File: src/rtl/stochastic_neuron_pkg.sv
// -----------------------------------------------------------------------------
// stochastic_neuron_pkg
// Shared constants for the stochastic neuron datapath:
//   - operand and probability widths, input count, fixed-point fraction bits
//   - saturation limits (+INF / -INF) used by the accumulation chain
//   - piecewise-linear sigmoid breakpoints and offsets
//   - LFSR tap mask and the one-step LFSR helper
// -----------------------------------------------------------------------------
package stochastic_neuron_pkg;

   localparam int BITLENGTH         = 12;
   localparam int SIGMOID_BITLENGTH = 8;
   localparam int INPUT_DIM         = 15;
   localparam int FRAC_BITS         = 4;

   localparam logic signed [BITLENGTH-1:0] INF     = 12'sh7FF;
   localparam logic signed [BITLENGTH-1:0] NEG_INF = -INF;

   // Sigmoid segments on X = |sum|. The first breakpoint is 1.0 in the
   // sum's fixed-point format.
   localparam int SIG_BP0  = 1 << FRAC_BITS;
   localparam int SIG_BP1  = 38;
   localparam int SIG_BP2  = 80;
   localparam int SIG_OFF0 = 128;
   localparam int SIG_OFF1 = 160;
   localparam int SIG_OFF2 = 216;
   localparam int SIG_ONE  = 256;

   // Fibonacci taps on bits 7,5,4,3 (maximal length, period 255).
   localparam logic [SIGMOID_BITLENGTH-1:0] LFSR_TAPS     = 8'hB8;
   localparam logic [SIGMOID_BITLENGTH-1:0] LFSR_ZERO_SUB = 8'h01;

   function automatic logic [SIGMOID_BITLENGTH-1:0] lfsr_step(
      input logic [SIGMOID_BITLENGTH-1:0] q
   );
      return {q[SIGMOID_BITLENGTH-2:0], ^(q & LFSR_TAPS)};
   endfunction

endpackage

File: src/rtl/stochastic_neuron_if.sv
// -----------------------------------------------------------------------------
// stochastic_neuron_if
// Operand / result bundle of one stochastic neuron.
//   in_valid  : operands valid this cycle
//   bias      : signed bias
//   weights   : packed signed weights, weight k at [k*BITLENGTH +: BITLENGTH]
//   inputs    : binary visible units, bit k gates weight k
//   out_valid : result registers valid
//   sum       : saturated pre-activation
//   prob      : sigmoid(sum) scaled to 0..255
//   sample    : Bernoulli sample, prob > rnd
// master = layer sequencer, slave = neuron.
// -----------------------------------------------------------------------------
interface stochastic_neuron_if import stochastic_neuron_pkg::*; ();

   logic                               in_valid;
   logic signed [BITLENGTH-1:0]        bias;
   logic [INPUT_DIM*BITLENGTH-1:0]     weights;
   logic [INPUT_DIM-1:0]               inputs;
   logic                               out_valid;
   logic signed [BITLENGTH-1:0]        sum;
   logic [SIGMOID_BITLENGTH-1:0]       prob;
   logic                               sample;

   modport master (
      output in_valid, bias, weights, inputs,
      input  out_valid, sum, prob, sample
   );

   modport slave (
      input  in_valid, bias, weights, inputs,
      output out_valid, sum, prob, sample
   );

endinterface

File: src/rtl/ap_adder.sv
// -----------------------------------------------------------------------------
// ap_adder
// Combinational saturating adder: y = clamp(a + b, -INF, +INF).
//   a_i : signed operand
//   b_i : signed operand
//   y_o : saturated signed sum
// -----------------------------------------------------------------------------
module ap_adder import stochastic_neuron_pkg::*; (
   input  logic signed [BITLENGTH-1:0] a_i,
   input  logic signed [BITLENGTH-1:0] b_i,
   output logic signed [BITLENGTH-1:0] y_o
);

   localparam logic signed [BITLENGTH:0] POS_LIM = (BITLENGTH+1)'(INF);
   localparam logic signed [BITLENGTH:0] NEG_LIM = (BITLENGTH+1)'(NEG_INF);

   logic signed [BITLENGTH:0] s;

   always_comb begin
      // One guard bit holds any sum of two in-range operands exactly.
      s = (BITLENGTH+1)'(a_i) + (BITLENGTH+1)'(b_i);
      if (s > POS_LIM) begin
         y_o = INF;
      end else if (s < NEG_LIM) begin
         y_o = NEG_INF;
      end else begin
         y_o = s[BITLENGTH-1:0];
      end
   end

endmodule

File: src/rtl/random_generator.sv
// -----------------------------------------------------------------------------
// random_generator
// 8-bit Fibonacci LFSR supplying the Bernoulli threshold.
//   clock  : rising-edge clock
//   reset  : synchronous active-high, loads seed_i (0 is replaced by 8'h01)
//   seed_i : LFSR seed
//   step_i : advance one state this cycle
//   rnd_o  : current LFSR state
// -----------------------------------------------------------------------------
module random_generator import stochastic_neuron_pkg::*; (
   input  logic                         clock,
   input  logic                         reset,
   input  logic [SIGMOID_BITLENGTH-1:0] seed_i,
   input  logic                         step_i,
   output logic [SIGMOID_BITLENGTH-1:0] rnd_o
);

   logic [SIGMOID_BITLENGTH-1:0] lfsr_q, lfsr_d;

   always_comb begin
      lfsr_d = lfsr_q;
      if (step_i) begin
         lfsr_d = lfsr_step(lfsr_q);
      end
   end

   always_ff @(posedge clock) begin
      if (reset) begin
         // The all-zero state is a lock-up state of the LFSR.
         lfsr_q <= (seed_i == '0) ? LFSR_ZERO_SUB : seed_i;
      end else begin
         lfsr_q <= lfsr_d;
      end
   end

   assign rnd_o = lfsr_q;

endmodule

File: src/rtl/sigmoid.sv
// -----------------------------------------------------------------------------
// sigmoid
// Combinational 8-bit piecewise-linear sigmoid of a signed fixed-point sum.
//   sum_i  : signed pre-activation
//   prob_o : probability scaled to 0..255
// -----------------------------------------------------------------------------
module sigmoid import stochastic_neuron_pkg::*; (
   input  logic signed [BITLENGTH-1:0]  sum_i,
   output logic [SIGMOID_BITLENGTH-1:0] prob_o
);

   logic signed [BITLENGTH:0]   s_ext;
   logic [BITLENGTH:0]          x;
   logic [SIGMOID_BITLENGTH:0]  f;
   logic [SIGMOID_BITLENGTH:0]  neg_f;

   always_comb begin
      // Magnitude is taken one bit wider so that -2048 maps to 2048.
      s_ext = (BITLENGTH+1)'(sum_i);
      x     = (s_ext < 0) ? unsigned'(-s_ext) : unsigned'(s_ext);

      if (int'(x) < SIG_BP0) begin
         f = (SIGMOID_BITLENGTH+1)'(SIG_OFF0 + 4 * int'(x));
      end else if (int'(x) < SIG_BP1) begin
         f = (SIGMOID_BITLENGTH+1)'(SIG_OFF1 + 2 * int'(x));
      end else if (int'(x) < SIG_BP2) begin
         f = (SIGMOID_BITLENGTH+1)'(SIG_OFF2 + (int'(x) >> 1));
      end else begin
         f = (SIGMOID_BITLENGTH+1)'(SIG_ONE);
      end

      // Negative side mirrors around 128; f >= 128 keeps this in 0..128.
      neg_f = (SIGMOID_BITLENGTH+1)'(SIG_ONE) - f;

      if (!sum_i[BITLENGTH-1]) begin
         prob_o = f[SIGMOID_BITLENGTH] ? '1 : f[SIGMOID_BITLENGTH-1:0];
      end else begin
         prob_o = neg_f[SIGMOID_BITLENGTH-1:0];
      end
   end

endmodule

File: src/rtl/stochastic_neuron.sv
// -----------------------------------------------------------------------------
// stochastic_neuron
// Stochastic binary neuron: saturating gated weighted sum, piecewise-linear
// sigmoid, Bernoulli sample against an LFSR. One result per in_valid, latency 1.
//   clock : rising-edge clock
//   reset : synchronous active-high; clears outputs, reloads the LFSR seed
//   seed  : LFSR seed, sampled during reset
//   nif   : operand/result bundle (slave side), see stochastic_neuron_if
// -----------------------------------------------------------------------------
module stochastic_neuron import stochastic_neuron_pkg::*; (
   input  logic                         clock,
   input  logic                         reset,
   input  logic [SIGMOID_BITLENGTH-1:0] seed,
   stochastic_neuron_if.slave           nif
);

   logic signed [BITLENGTH-1:0]  acc [INPUT_DIM+1];
   logic [SIGMOID_BITLENGTH-1:0] prob_w;
   logic [SIGMOID_BITLENGTH-1:0] rnd_w;

   logic                         out_valid_q, out_valid_d;
   logic signed [BITLENGTH-1:0]  sum_q, sum_d;
   logic [SIGMOID_BITLENGTH-1:0] prob_q, prob_d;
   logic                         sample_q, sample_d;

   assign acc[0] = nif.bias;

   // Saturation happens at every link, so the chain order is significant.
   for (genvar k = 0; k < INPUT_DIM; k++) begin : g_chain
      logic signed [BITLENGTH-1:0] term;
      assign term = nif.inputs[k] ? nif.weights[k*BITLENGTH +: BITLENGTH] : '0;
      ap_adder u_add (
         .a_i (acc[k]),
         .b_i (term),
         .y_o (acc[k+1])
      );
   end

   sigmoid u_sig (
      .sum_i  (acc[INPUT_DIM]),
      .prob_o (prob_w)
   );

   // The sample uses the state before this cycle's step.
   random_generator u_rng (
      .clock  (clock),
      .reset  (reset),
      .seed_i (seed),
      .step_i (nif.in_valid),
      .rnd_o  (rnd_w)
   );

   always_comb begin
      out_valid_d = nif.in_valid;
      sum_d       = sum_q;
      prob_d      = prob_q;
      sample_d    = sample_q;
      if (nif.in_valid) begin
         sum_d    = acc[INPUT_DIM];
         prob_d   = prob_w;
         sample_d = (prob_w > rnd_w);
      end
   end

   always_ff @(posedge clock) begin
      if (reset) begin
         out_valid_q <= 1'b0;
         sum_q       <= '0;
         prob_q      <= '0;
         sample_q    <= 1'b0;
      end else begin
         out_valid_q <= out_valid_d;
         sum_q       <= sum_d;
         prob_q      <= prob_d;
         sample_q    <= sample_d;
      end
   end

   assign nif.out_valid = out_valid_q;
   assign nif.sum       = sum_q;
   assign nif.prob      = prob_q;
   assign nif.sample    = sample_q;

endmodule

File: src/flat_wrapper.sv
// flat-port wrapper written by rule: the top's interface ports become plain ports
module stochastic_neuron_flat import stochastic_neuron_pkg::*;
  (clock, reset, seed, nif_in_valid, nif_bias, nif_weights, nif_inputs, nif_out_valid, nif_sum, nif_prob, nif_sample);
  stochastic_neuron_if nif_i ();
  input  logic clock;
  input  logic reset;
  input  logic [SIGMOID_BITLENGTH-1:0] seed;
  input wire logic [$bits(nif_i.in_valid)-1:0] nif_in_valid;
  input wire logic [$bits(nif_i.bias)-1:0] nif_bias;
  input wire logic [$bits(nif_i.weights)-1:0] nif_weights;
  input wire logic [$bits(nif_i.inputs)-1:0] nif_inputs;
  output wire logic [$bits(nif_i.out_valid)-1:0] nif_out_valid;
  output wire logic [$bits(nif_i.sum)-1:0] nif_sum;
  output wire logic [$bits(nif_i.prob)-1:0] nif_prob;
  output wire logic [$bits(nif_i.sample)-1:0] nif_sample;
  assign nif_i.in_valid = nif_in_valid;
  assign nif_i.bias = nif_bias;
  assign nif_i.weights = nif_weights;
  assign nif_i.inputs = nif_inputs;
  assign nif_out_valid = nif_i.out_valid;
  assign nif_sum = nif_i.sum;
  assign nif_prob = nif_i.prob;
  assign nif_sample = nif_i.sample;
  stochastic_neuron u_core (.clock(clock), .reset(reset), .seed(seed), .nif(nif_i));
endmodule
File: config.mk
export PLATFORM = asap7
export DESIGN_NAME = stochastic_neuron_flat
export DESIGN_NICKNAME = d
export VERILOG_FILES = /design/src/rtl/stochastic_neuron_pkg.sv /design/src/rtl/stochastic_neuron_if.sv /design/src/rtl/ap_adder.sv /design/src/rtl/random_generator.sv /design/src/rtl/sigmoid.sv /design/src/rtl/stochastic_neuron.sv /design/src/flat_wrapper.sv
export SDC_FILE = /design/constraint.sdc
export NUM_CORES = 1
export LEC_CHECK = 0
export BUFFER_PORTS_ARGS = -buffer_cell BUFx4_ASAP7_75t_R
export CELL_PAD_IN_SITES_DETAIL_PLACEMENT = 0
export CELL_PAD_IN_SITES_GLOBAL_PLACEMENT = 1
export CORE_AREA = 1 1 32.4 32.6
export CORNER = WC
export CTS_CLUSTER_DIAMETER = 30
export CTS_CLUSTER_SIZE = 28
export DETAILED_ROUTE_END_ITERATION = 8
export DIE_AREA = 0 0 33.4 33.6
export HOLD_SLACK_MARGIN = 2.0
export PLACE_DENSITY_LB_ADDON = 0.1
export SYNTH_ARGS = -nofsm -noshare
export SYNTH_HDL_FRONTEND = slang
export SYNTH_SLANG_ARGS = --single-unit
File: constraint.sdc
# times in ps, capacitances in fF
create_clock -name clock -period 10350 [get_ports clock]
set_input_delay 517.5 -clock clock [delete_from_list [all_inputs] [get_ports clock]]
set_output_delay 517.5 -clock clock [all_outputs]
set_load 2 [all_outputs]
# After elaboration in Yosys (flattened, before gate mapping)

Index checks and enable logic that the tools add are counted.
Widths: inputs -> output; s select.

Register bits: 30
Input port bits: 218
Output and inout port bits: 22
Word-level logic and storage cells: 117

Add/sub/neg operators: 20
Order comparisons: 35
Mux-type cells: 54
Reductions and logical operators: 3

Operator list:

| kind                 | number |
|---|---|
| $mux 12              | 45 |
| $add 12x12->13       | 15 |
| $gt 13x12->1 const B | 15 |
| $lt 13x12->1 const B | 15 |
| $mux 8               | 5 |
| $add 8x9->9 const A  | 3 |
| $mux 9               | 3 |
| $lt 13x5->1 const B  | 1 |
| $lt 13x6->1 const B  | 1 |
| $lt 13x7->1 const B  | 1 |
| $mux 13              | 1 |
| $neg 12->13          | 1 |
| $lt 12x1->1 const B  | 1 |
| $gt 8x8->1           | 1 |
| $logic_not 8->1      | 1 |
| $reduce_xor 8->1     | 1 |
| $sub 1x8->8 const A  | 1 |
| $reduce_bool 2->1    | 1 |

# Logic depth before layout (Yosys ltp)

Gate-level depths: netlist (run 1).

Depth after elaboration: 70
Gate-level depth with buffers: 190
Mapped depth without buffers: 171

# Modules after synthesis

From an unflattened synthesis (run 1), not the netlist that was laid out.

Cells, all modules: 1,983
Area, all modules: 221.237 sq um

Modules (own cells, without submodules):

| module                                  | times used | cells an instance | area each (sq um) | seq. area each (sq um) |
|---|---|---|---|---|
| ap_adder at u_core.g_chain[0].u_add ... | 14         | 99                | 11.285            | 0.000 |
| stochastic_neuron                       | 1          | 339               | 33.884            | 6.415 |
| ap_adder at u_core.g_chain[7].u_add     | 1          | 103               | 11.649            | 0.000 |
| sigmoid                                 | 1          | 104               | 11.095            | 0.000 |
| random_generator                        | 1          | 51                | 6.619             | 2.333 |

# Least setup slack after synthesis (run 1)

OpenSTA, ideal clock, no wires.

Path type: in2reg
Start point: input nif_bias[3]
End point: register u_core.sample_q, in the netlist u_core.nif.sample
Setup time: 29.9 ps
Arrival time: 9,104.1 ps
Required time: 10,320.1 ps
Path slack: 1,216.0 ps
Stages: 186
Path buffers: 17
Cell sequence: BUFx3 OA211x2 OA21x2 AO32x1 AO31x2 AO221x1 AO22x1 AO32x1 BUFx2 FAx1 BUFx2 OR2x2 BUFx2 NAND2x1 AO211x2 NAND2x1 FAx1 INVx1 [... 150 more ...] AOI211x1 AND4x2 NOR2x1 BUFx6f AO22x1 OR4x1 AO32x1 BUFx3 OR3x1 BUFx3 OR2x2 OA211x2 OR3x2 OR4x1 AND3x1 NOR3x1 AOI221x1 AOI22x1

Cells in the longest elaborated chain, start to end: 69
Elaborated cells between the ends (all ways): 91
Classes of those cells: add/sub: 20; order compare: 35; mux: 36

Ends and longest elaborated chain:

| element                                    | line                         | text |
|---|---|---|
| start: declaration                         | flat_wrapper.sv:9            | `input wire logic [$bits(nif_i.bias)-1:0] nif_bias;` |
| $add 12x12->13 *                           | ap_adder.sv:21               | `s = (BITLENGTH+1)'(a_i) + (BITLENGTH+1)'(b_i);` |
| $lt 13x12->1                               | ap_adder.sv:24               | `end else if (s < NEG_LIM) begin` |
| $mux 12                                    | ap_adder.sv:24               |  |
| $mux 12 *                                  | ap_adder.sv:22               | `if (s > POS_LIM) begin` |
| $add 12x12->13 *                           | ap_adder.sv:21               |  |
| $lt 13x12->1                               | ap_adder.sv:24               |  |
| $mux 12                                    | ap_adder.sv:24               |  |
| $mux 12 *                                  | ap_adder.sv:22               |  |
| [... 53 more ...]                          | n/a                          |  |
| $mux 13                                    | sigmoid.sv:20                | `x = (s_ext < 0) ? unsigned'(-s_ext) : unsigned'(s_ext);` |
| $lt 13x7->1 or $add 8x9->9 (tied branches) | sigmoid.sv:26, sigmoid.sv:27 |  |
| $mux 9                                     | sigmoid.sv:26                | `end else if (int'(x) < SIG_BP2) begin` |
| $mux 9                                     | sigmoid.sv:24                | `end else if (int'(x) < SIG_BP1) begin` |
| $mux 9                                     | sigmoid.sv:22                | `if (int'(x) < SIG_BP0) begin` |
| $sub 1x8->8 or $mux 8 (tied branches)      | sigmoid.sv:33, sigmoid.sv:36 |  |
| $mux 8 *                                   | sigmoid.sv:35                | `if (!sum_i[BITLENGTH-1]) begin` |
| $gt 8x8->1 *                               | stochastic_neuron.sv:61      | `sample_d = (prob_w > rnd_w);` |
| end signal: assignment                     | stochastic_neuron.sv:75      | `sample_q <= sample_d;` |
| end: declaration                           | stochastic_neuron.sv:24      | `logic sample_q, sample_d;` |

Every way passes the cells marked *; elsewhere a longest branch is shown, timed or not.
A chain may end at the register's enable or synchronous reset.

# Worst setup path after layout (run 1)

Start point: input nif_inputs[0]
End point: register u_core.sample_q, in the netlist u_core.nif.sample

Cells in the longest elaborated chain, start to end: 70
Elaborated cells between the ends (all ways): 92
Classes of those cells: add/sub: 20; order compare: 35; mux: 37

Ends and longest elaborated chain:

| element                                    | line                         | text |
|---|---|---|
| start: declaration                         | flat_wrapper.sv:11           | `input wire logic [$bits(nif_i.inputs)-1:0] nif_inputs;` |
| $mux 12 *                                  | stochastic_neuron.sv:31      | `assign term = nif.inputs[k] ? nif.weights[k*BITLENGTH +: BITLENGTH] : '0;` |
| $add 12x12->13 *                           | ap_adder.sv:21               |  |
| $lt 13x12->1                               | ap_adder.sv:24               |  |
| $mux 12                                    | ap_adder.sv:24               |  |
| $mux 12 *                                  | ap_adder.sv:22               |  |
| $add 12x12->13 *                           | ap_adder.sv:21               |  |
| $lt 13x12->1                               | ap_adder.sv:24               |  |
| $mux 12                                    | ap_adder.sv:24               |  |
| [... 54 more ...]                          | n/a                          |  |
| $mux 13                                    | sigmoid.sv:20                |  |
| $lt 13x7->1 or $add 8x9->9 (tied branches) | sigmoid.sv:26, sigmoid.sv:27 |  |
| $mux 9                                     | sigmoid.sv:26                |  |
| $mux 9                                     | sigmoid.sv:24                |  |
| $mux 9                                     | sigmoid.sv:22                |  |
| $sub 1x8->8 or $mux 8 (tied branches)      | sigmoid.sv:33, sigmoid.sv:36 |  |
| $mux 8 *                                   | sigmoid.sv:35                |  |
| $gt 8x8->1 *                               | stochastic_neuron.sv:61      |  |

Marks and branches as above.

==> results of run 1 <==
[cells by family (layout without fill, tap and decap cells)]
kind of cell	count (synthesis)	after routing	share of synthesized area [%]
AOI/OAI and AO/OA	1260	1260	41.35
DFF	30	30	2.233
and+or+nand+nor	1511	1511	36.89
xor gates and xnor gates	261	261	10.70
buffers and inverters	323	430	5.215
adders and majority gates	97	97	3.603
[per-stage QoR]
step           utilization [%]  setup slack [ps]
4_1_cts                  42.12             688.0
5_1_grt                  42.12             326.6
2_1_floorplan                -              1216
3_3_place_gp             41.98             771.7
6_report                 42.12             644.5
3_5_place_dp             41.98             631.9
[metal layers]
layer,up-vias,part of all wire [%]
M1,13350,-
M2,19670,40
M3,1909,51
M4,163,7.8
M5,0,1.8
M6,0,0
M7,-,0
[state kept, by name (all words and copies together), names as in the netlist]
signal / cells
u_core.nif.out_valid: 1
u_core.nif.sample: 1
u_core.nif.sum: 12
u_core.u_rng.rnd_o: 8
u_core.nif.prob: 8
[cells in the mapped netlist (all sizes together), types with 30 or more instances]
master	number	area, sq um
OR2	91	8.048
OAI21	92	10.73
AND2	320	28.11
XNOR2	196	31.48
OR5	31	3.616
INV	171	7.480
DFFHQN	30	8.748
MAJ	78	10.24
OA211	124	14.46
NAND3	50	8.019
AOI21	85	9.914
NOR2	96	8.398
NOR3	46	7.377
AO32	65	7.596
AOI22	37	5.395
AND5	38	4.957
OA31	45	9.842
XOR2	65	10.44
BUF	152	12.95
AO21	292	25.54
AOI211	53	9.273
OR4	72	7.348
AO31	41	9.564
AND3	165	14.71
AO211	53	12.36
OA21	198	20.21
OR3	169	14.80
AO221	63	9.185
NAND2	361	31.70
AND4	72	7.421
[final timing paths]
check                             startpoint                              to  slack [ps]  cells after the start
min           u_core.nif.sum[3]$_SDFFE_PP0P_  u_core.nif.sum[3]$_SDFFE_PP0P_          79                      1
max                            nif_inputs[0]  u_core.nif.sample$_SDFFE_PP0P_         645                    173
min reg2reg   u_core.nif.sum[3]$_SDFFE_PP0P_  u_core.nif.sum[3]$_SDFFE_PP0P_          79                      1
max reg2reg  u_core.u_rng.rnd_o[1]$_DFFE_PP_  u_core.nif.sample$_SDFFE_PP0P_        9902                      9
[final cells by class]
cell class	instances	area share, %
clock buffer	7	0.3100
tap	291	2.050
multi-input combinational	3129	87.60
sequential	30	2.114
inverter	171	1.807
timing repair buffer	252	6.123
==> impl_metrics.ini, run 1 <==
[setup_path]
max_stage_delay_ps = 141
cp.required_ps = 10392
startpoint_type = input port
cp-end-kind = flop
crit_top_cell = FAx1
critical_path.top_delay_family = compound AO/OA/AOI/OAI gates
path_buf_inv = 17
crit_fanout = 36
crit_slowest_cell = OR5x1
critical_path_class = input port to flop
crit_arrival_ps = 9748

[outcome]
outcome = completed

[placed_design]
gp_congestion = 0.5952
dp_hpwl_um = 9334
placed_cells = 3873
placed_area_sq_um = 412.6
portBuffers = 239

[timing]
worstMarginPinSlew_ps = 264.5
post-route-period-util_pct = 93.77
final-max-slew-violation-count = 0
slew_headroom_pct = 17.34
timing.final.crit_period_ps = 9705
rsz0062_at_grt = false
whs_ps = 79.33
hold_violations = 0
fin_skew_ps = 2.484
setup_viol = 0
tns_ps = 0
max_freq_ghz = 0.1030

[yosys]
synthesis.area_sq_um = 391.7
ys.flop_type = DFFHQNx1
ys_types = 56
postSynthAreaPerCell_sq_um = 0.1125
ys_seq_area_share_pct = 2.233
syn-num-nets = 3719
netlist_instances = 3482
async_flop_share_pct = 0
yosysWarnings = 1
ys_ff_latch = 30

[route]
post-route-drc-count = 0
firstDrtPassIters = 4
m4_length_um = 865
dr_wl_m3_um = 5614
wl_m2_um = 4393
drtAntennaViolNets = 0
wl_per_cell_um = 2.854
vias = 35100
drt-initial-drc-count = 718
wl_um = 11070
vias_per_cell = 9.045

[global_route]
grt_usage_pct = 11.26
grt_pass1_wl_um = 16780
busiest_layer = M2
first_global_vias = 31160
gr-total-overflow = 0
use_m3_pct = 24.33
grt_util_m2_pct = 26.97
grt_max_degree = 37
grt_use_m4_pct = 1.433

[layout]
finalNonFillerCells = 3880
regArea_sq_um = 8.748
nFillCells = 5202
syn2layout_area_growth_pct = 5.658
final_cell_mix = 359 x NAND2x1, 318 x AND2x2, 292 x AO21x1, 239 x BUFx4, 198 x OA21x2
diodes = 0
mostFrequentLayoutCell = NAND2x1
multi_input_area_sq_um = 362.5
drive_above_1_share_pct = 42.63
nets = 3826
final_cell_area_sq_um = 413.8

[clocking]
cts.sink_count = 30
cts_buffers = 5
cts-resized-gates = 0
clk_pin_slew_ps = 19
cts_setup_buffers = 0
cts-root-buf = BUFx8
cts_max_level = 2
clk_path_buf_depth = 2
clock_latency_ps = 66
cts_hold_buf = 0
cts_tree = done

[die]
rows = 116
start_util_pct = 39.86
chipHeight_um = 33.60
core_sq_um = 982.6
pin_count = 240
die-area_sq_um = 1122
die_x_um = 33.40

[min_path]
hold_class = flop to flop

[flow_run]
max_cap_viol_count = 0
Power of run 1 is not shown: default switching activity piles up to over one toggle a cycle in this logic, so the estimate is an artifact.
==> run 2, diff against run 1 <==
BUFFER_PORTS_ARGS = -buffer_cell BUFx2_ASAP7_75t_R   (was -buffer_cell BUFx4_ASAP7_75t_R)
SKIP_LAST_GASP = 1   (was not set)
==> impl_metrics.ini, run 2 (same netlist as run 1, synthesis figures left out) <==
[timing]
post-route-period-util_pct = 94.51
hold_violations = 0
rsz0062_at_grt = false
max_freq_ghz = 0.1022
tns_ps = 0
whs_ps = 79.48
worstMarginPinSlew_ps = 276.8
setup_viol = 0
slew_headroom_pct = 13.51
timing.final.crit_period_ps = 9782
final-max-slew-violation-count = 0
fin_skew_ps = 3.152

[layout]
mostFrequentLayoutCell = NAND2x1
drive_above_1_share_pct = 42.61
syn2layout_area_growth_pct = 3.860
nFillCells = 5170
largest_reg_flops = 12
final_cell_mix = 359 x NAND2x1, 318 x AND2x2, 292 x AO21x1, 250 x BUFx2, 198 x OA21x2
finalNonFillerCells = 3879
nets = 3824
diodes = 0

[clocking]
cts_hold_buf = 0
cts_buffers = 5
cts-resized-gates = 0
clk_pin_slew_ps = 21
cts_max_level = 2
cts_tree = done
cts.sink_count = 30
clock_latency_ps = 67
cts-root-buf = BUFx8
clk_path_buf_depth = 2
cts_setup_buffers = 0

[die]
start_util_pct = 39.86
chipHeight_um = 33.60
rows = 116
die-area_sq_um = 1122
die_x_um = 33.40
pin_count = 240
core_sq_um = 982.6

[global_route]
grt_usage_pct = 11.22
grt_max_degree = 37
gr-total-overflow = 0
first_global_vias = 31170
grt_pass1_wl_um = 16730

[setup_path]
startpoint_type = input port
crit_top_cell = FAx1
path_buf_inv = 15
crit_fanout = 36
crit_slowest_cell = OR5x1
crit_arrival_ps = 9824
max_stage_delay_ps = 141
critical_path.top_delay_family = compound AO/OA/AOI/OAI gates
cp-end-kind = flop
cp.required_ps = 10393
critical_path_class = input port to flop

[route]
wl_per_cell_um = 2.839
wl_um = 11010
post-route-drc-count = 0
firstDrtPassIters = 4
vias = 34730
vias_per_cell = 8.954
drt-initial-drc-count = 735
drtAntennaViolNets = 0

[outcome]
outcome = completed

[flow_run]
max_cap_viol_count = 0

[placed_design]
portBuffers = 239
dp_hpwl_um = 9295
gp_congestion = 0.5882
placed_cells = 3871

[min_path]
hold_class = flop to flop
[run 2: cell types whose count changed in the layout (fill, tap and decap cells not counted), sizes merged]
cell,delta
BUF,-2
INV,+1
[run 2: layout make-up]
class                   count  area, sq um  share of cell area, %
multi-input cells        3129        362.5                  89.11
repair buffers            250        18.23                  4.480
flip-flops and latches     30        8.748                  2.150
well taps                 291        8.486                  2.086
inverters                 171        7.480                  1.839
clock buffers               7        1.283                 0.3154
clock inverters             1      0.07290                0.01792
[run 2: worst paths after layout]
path	slack (ps)	startpoint	endpoint	depth (start not counted)
setup / recovery	568	nif_inputs[0]	u_core.nif.sample$_SDFFE_PP0P_	172
hold / removal	79	u_core.nif.sum[3]$_SDFFE_PP0P_	u_core.nif.sum[3]$_SDFFE_PP0P_	1
setup reg to reg	9901	u_core.u_rng.rnd_o[1]$_DFFE_PP_	u_core.nif.sample$_SDFFE_PP0P_	9
hold reg to reg	79	u_core.nif.sum[3]$_SDFFE_PP0P_	u_core.nif.sum[3]$_SDFFE_PP0P_	1
[run 2: metrics by stage]
stage	setup WS (ps)	area [sq um]	utilization, %
2_1_floorplan	1216	391.7	-
3_3_place_gp	683.3	405.4	41.26
3_5_place_dp	562.3	405.4	41.26
4_1_cts	613.8	406.8	41.40
5_1_grt	249.9	406.8	41.40
6_report	568.5	406.8	41.40
[run 2: routing by layer]
layer,up-vias,global-route usage (%),wire (um)
M1,13350,-,-
M2,19460,26.61,4428
M3,1758,24.03,5533
M4,172,1.617,779
M5,0,1.670,270
M6,0,0,0
M7,-,0,0
Power of run 2 is left out for the same reason.
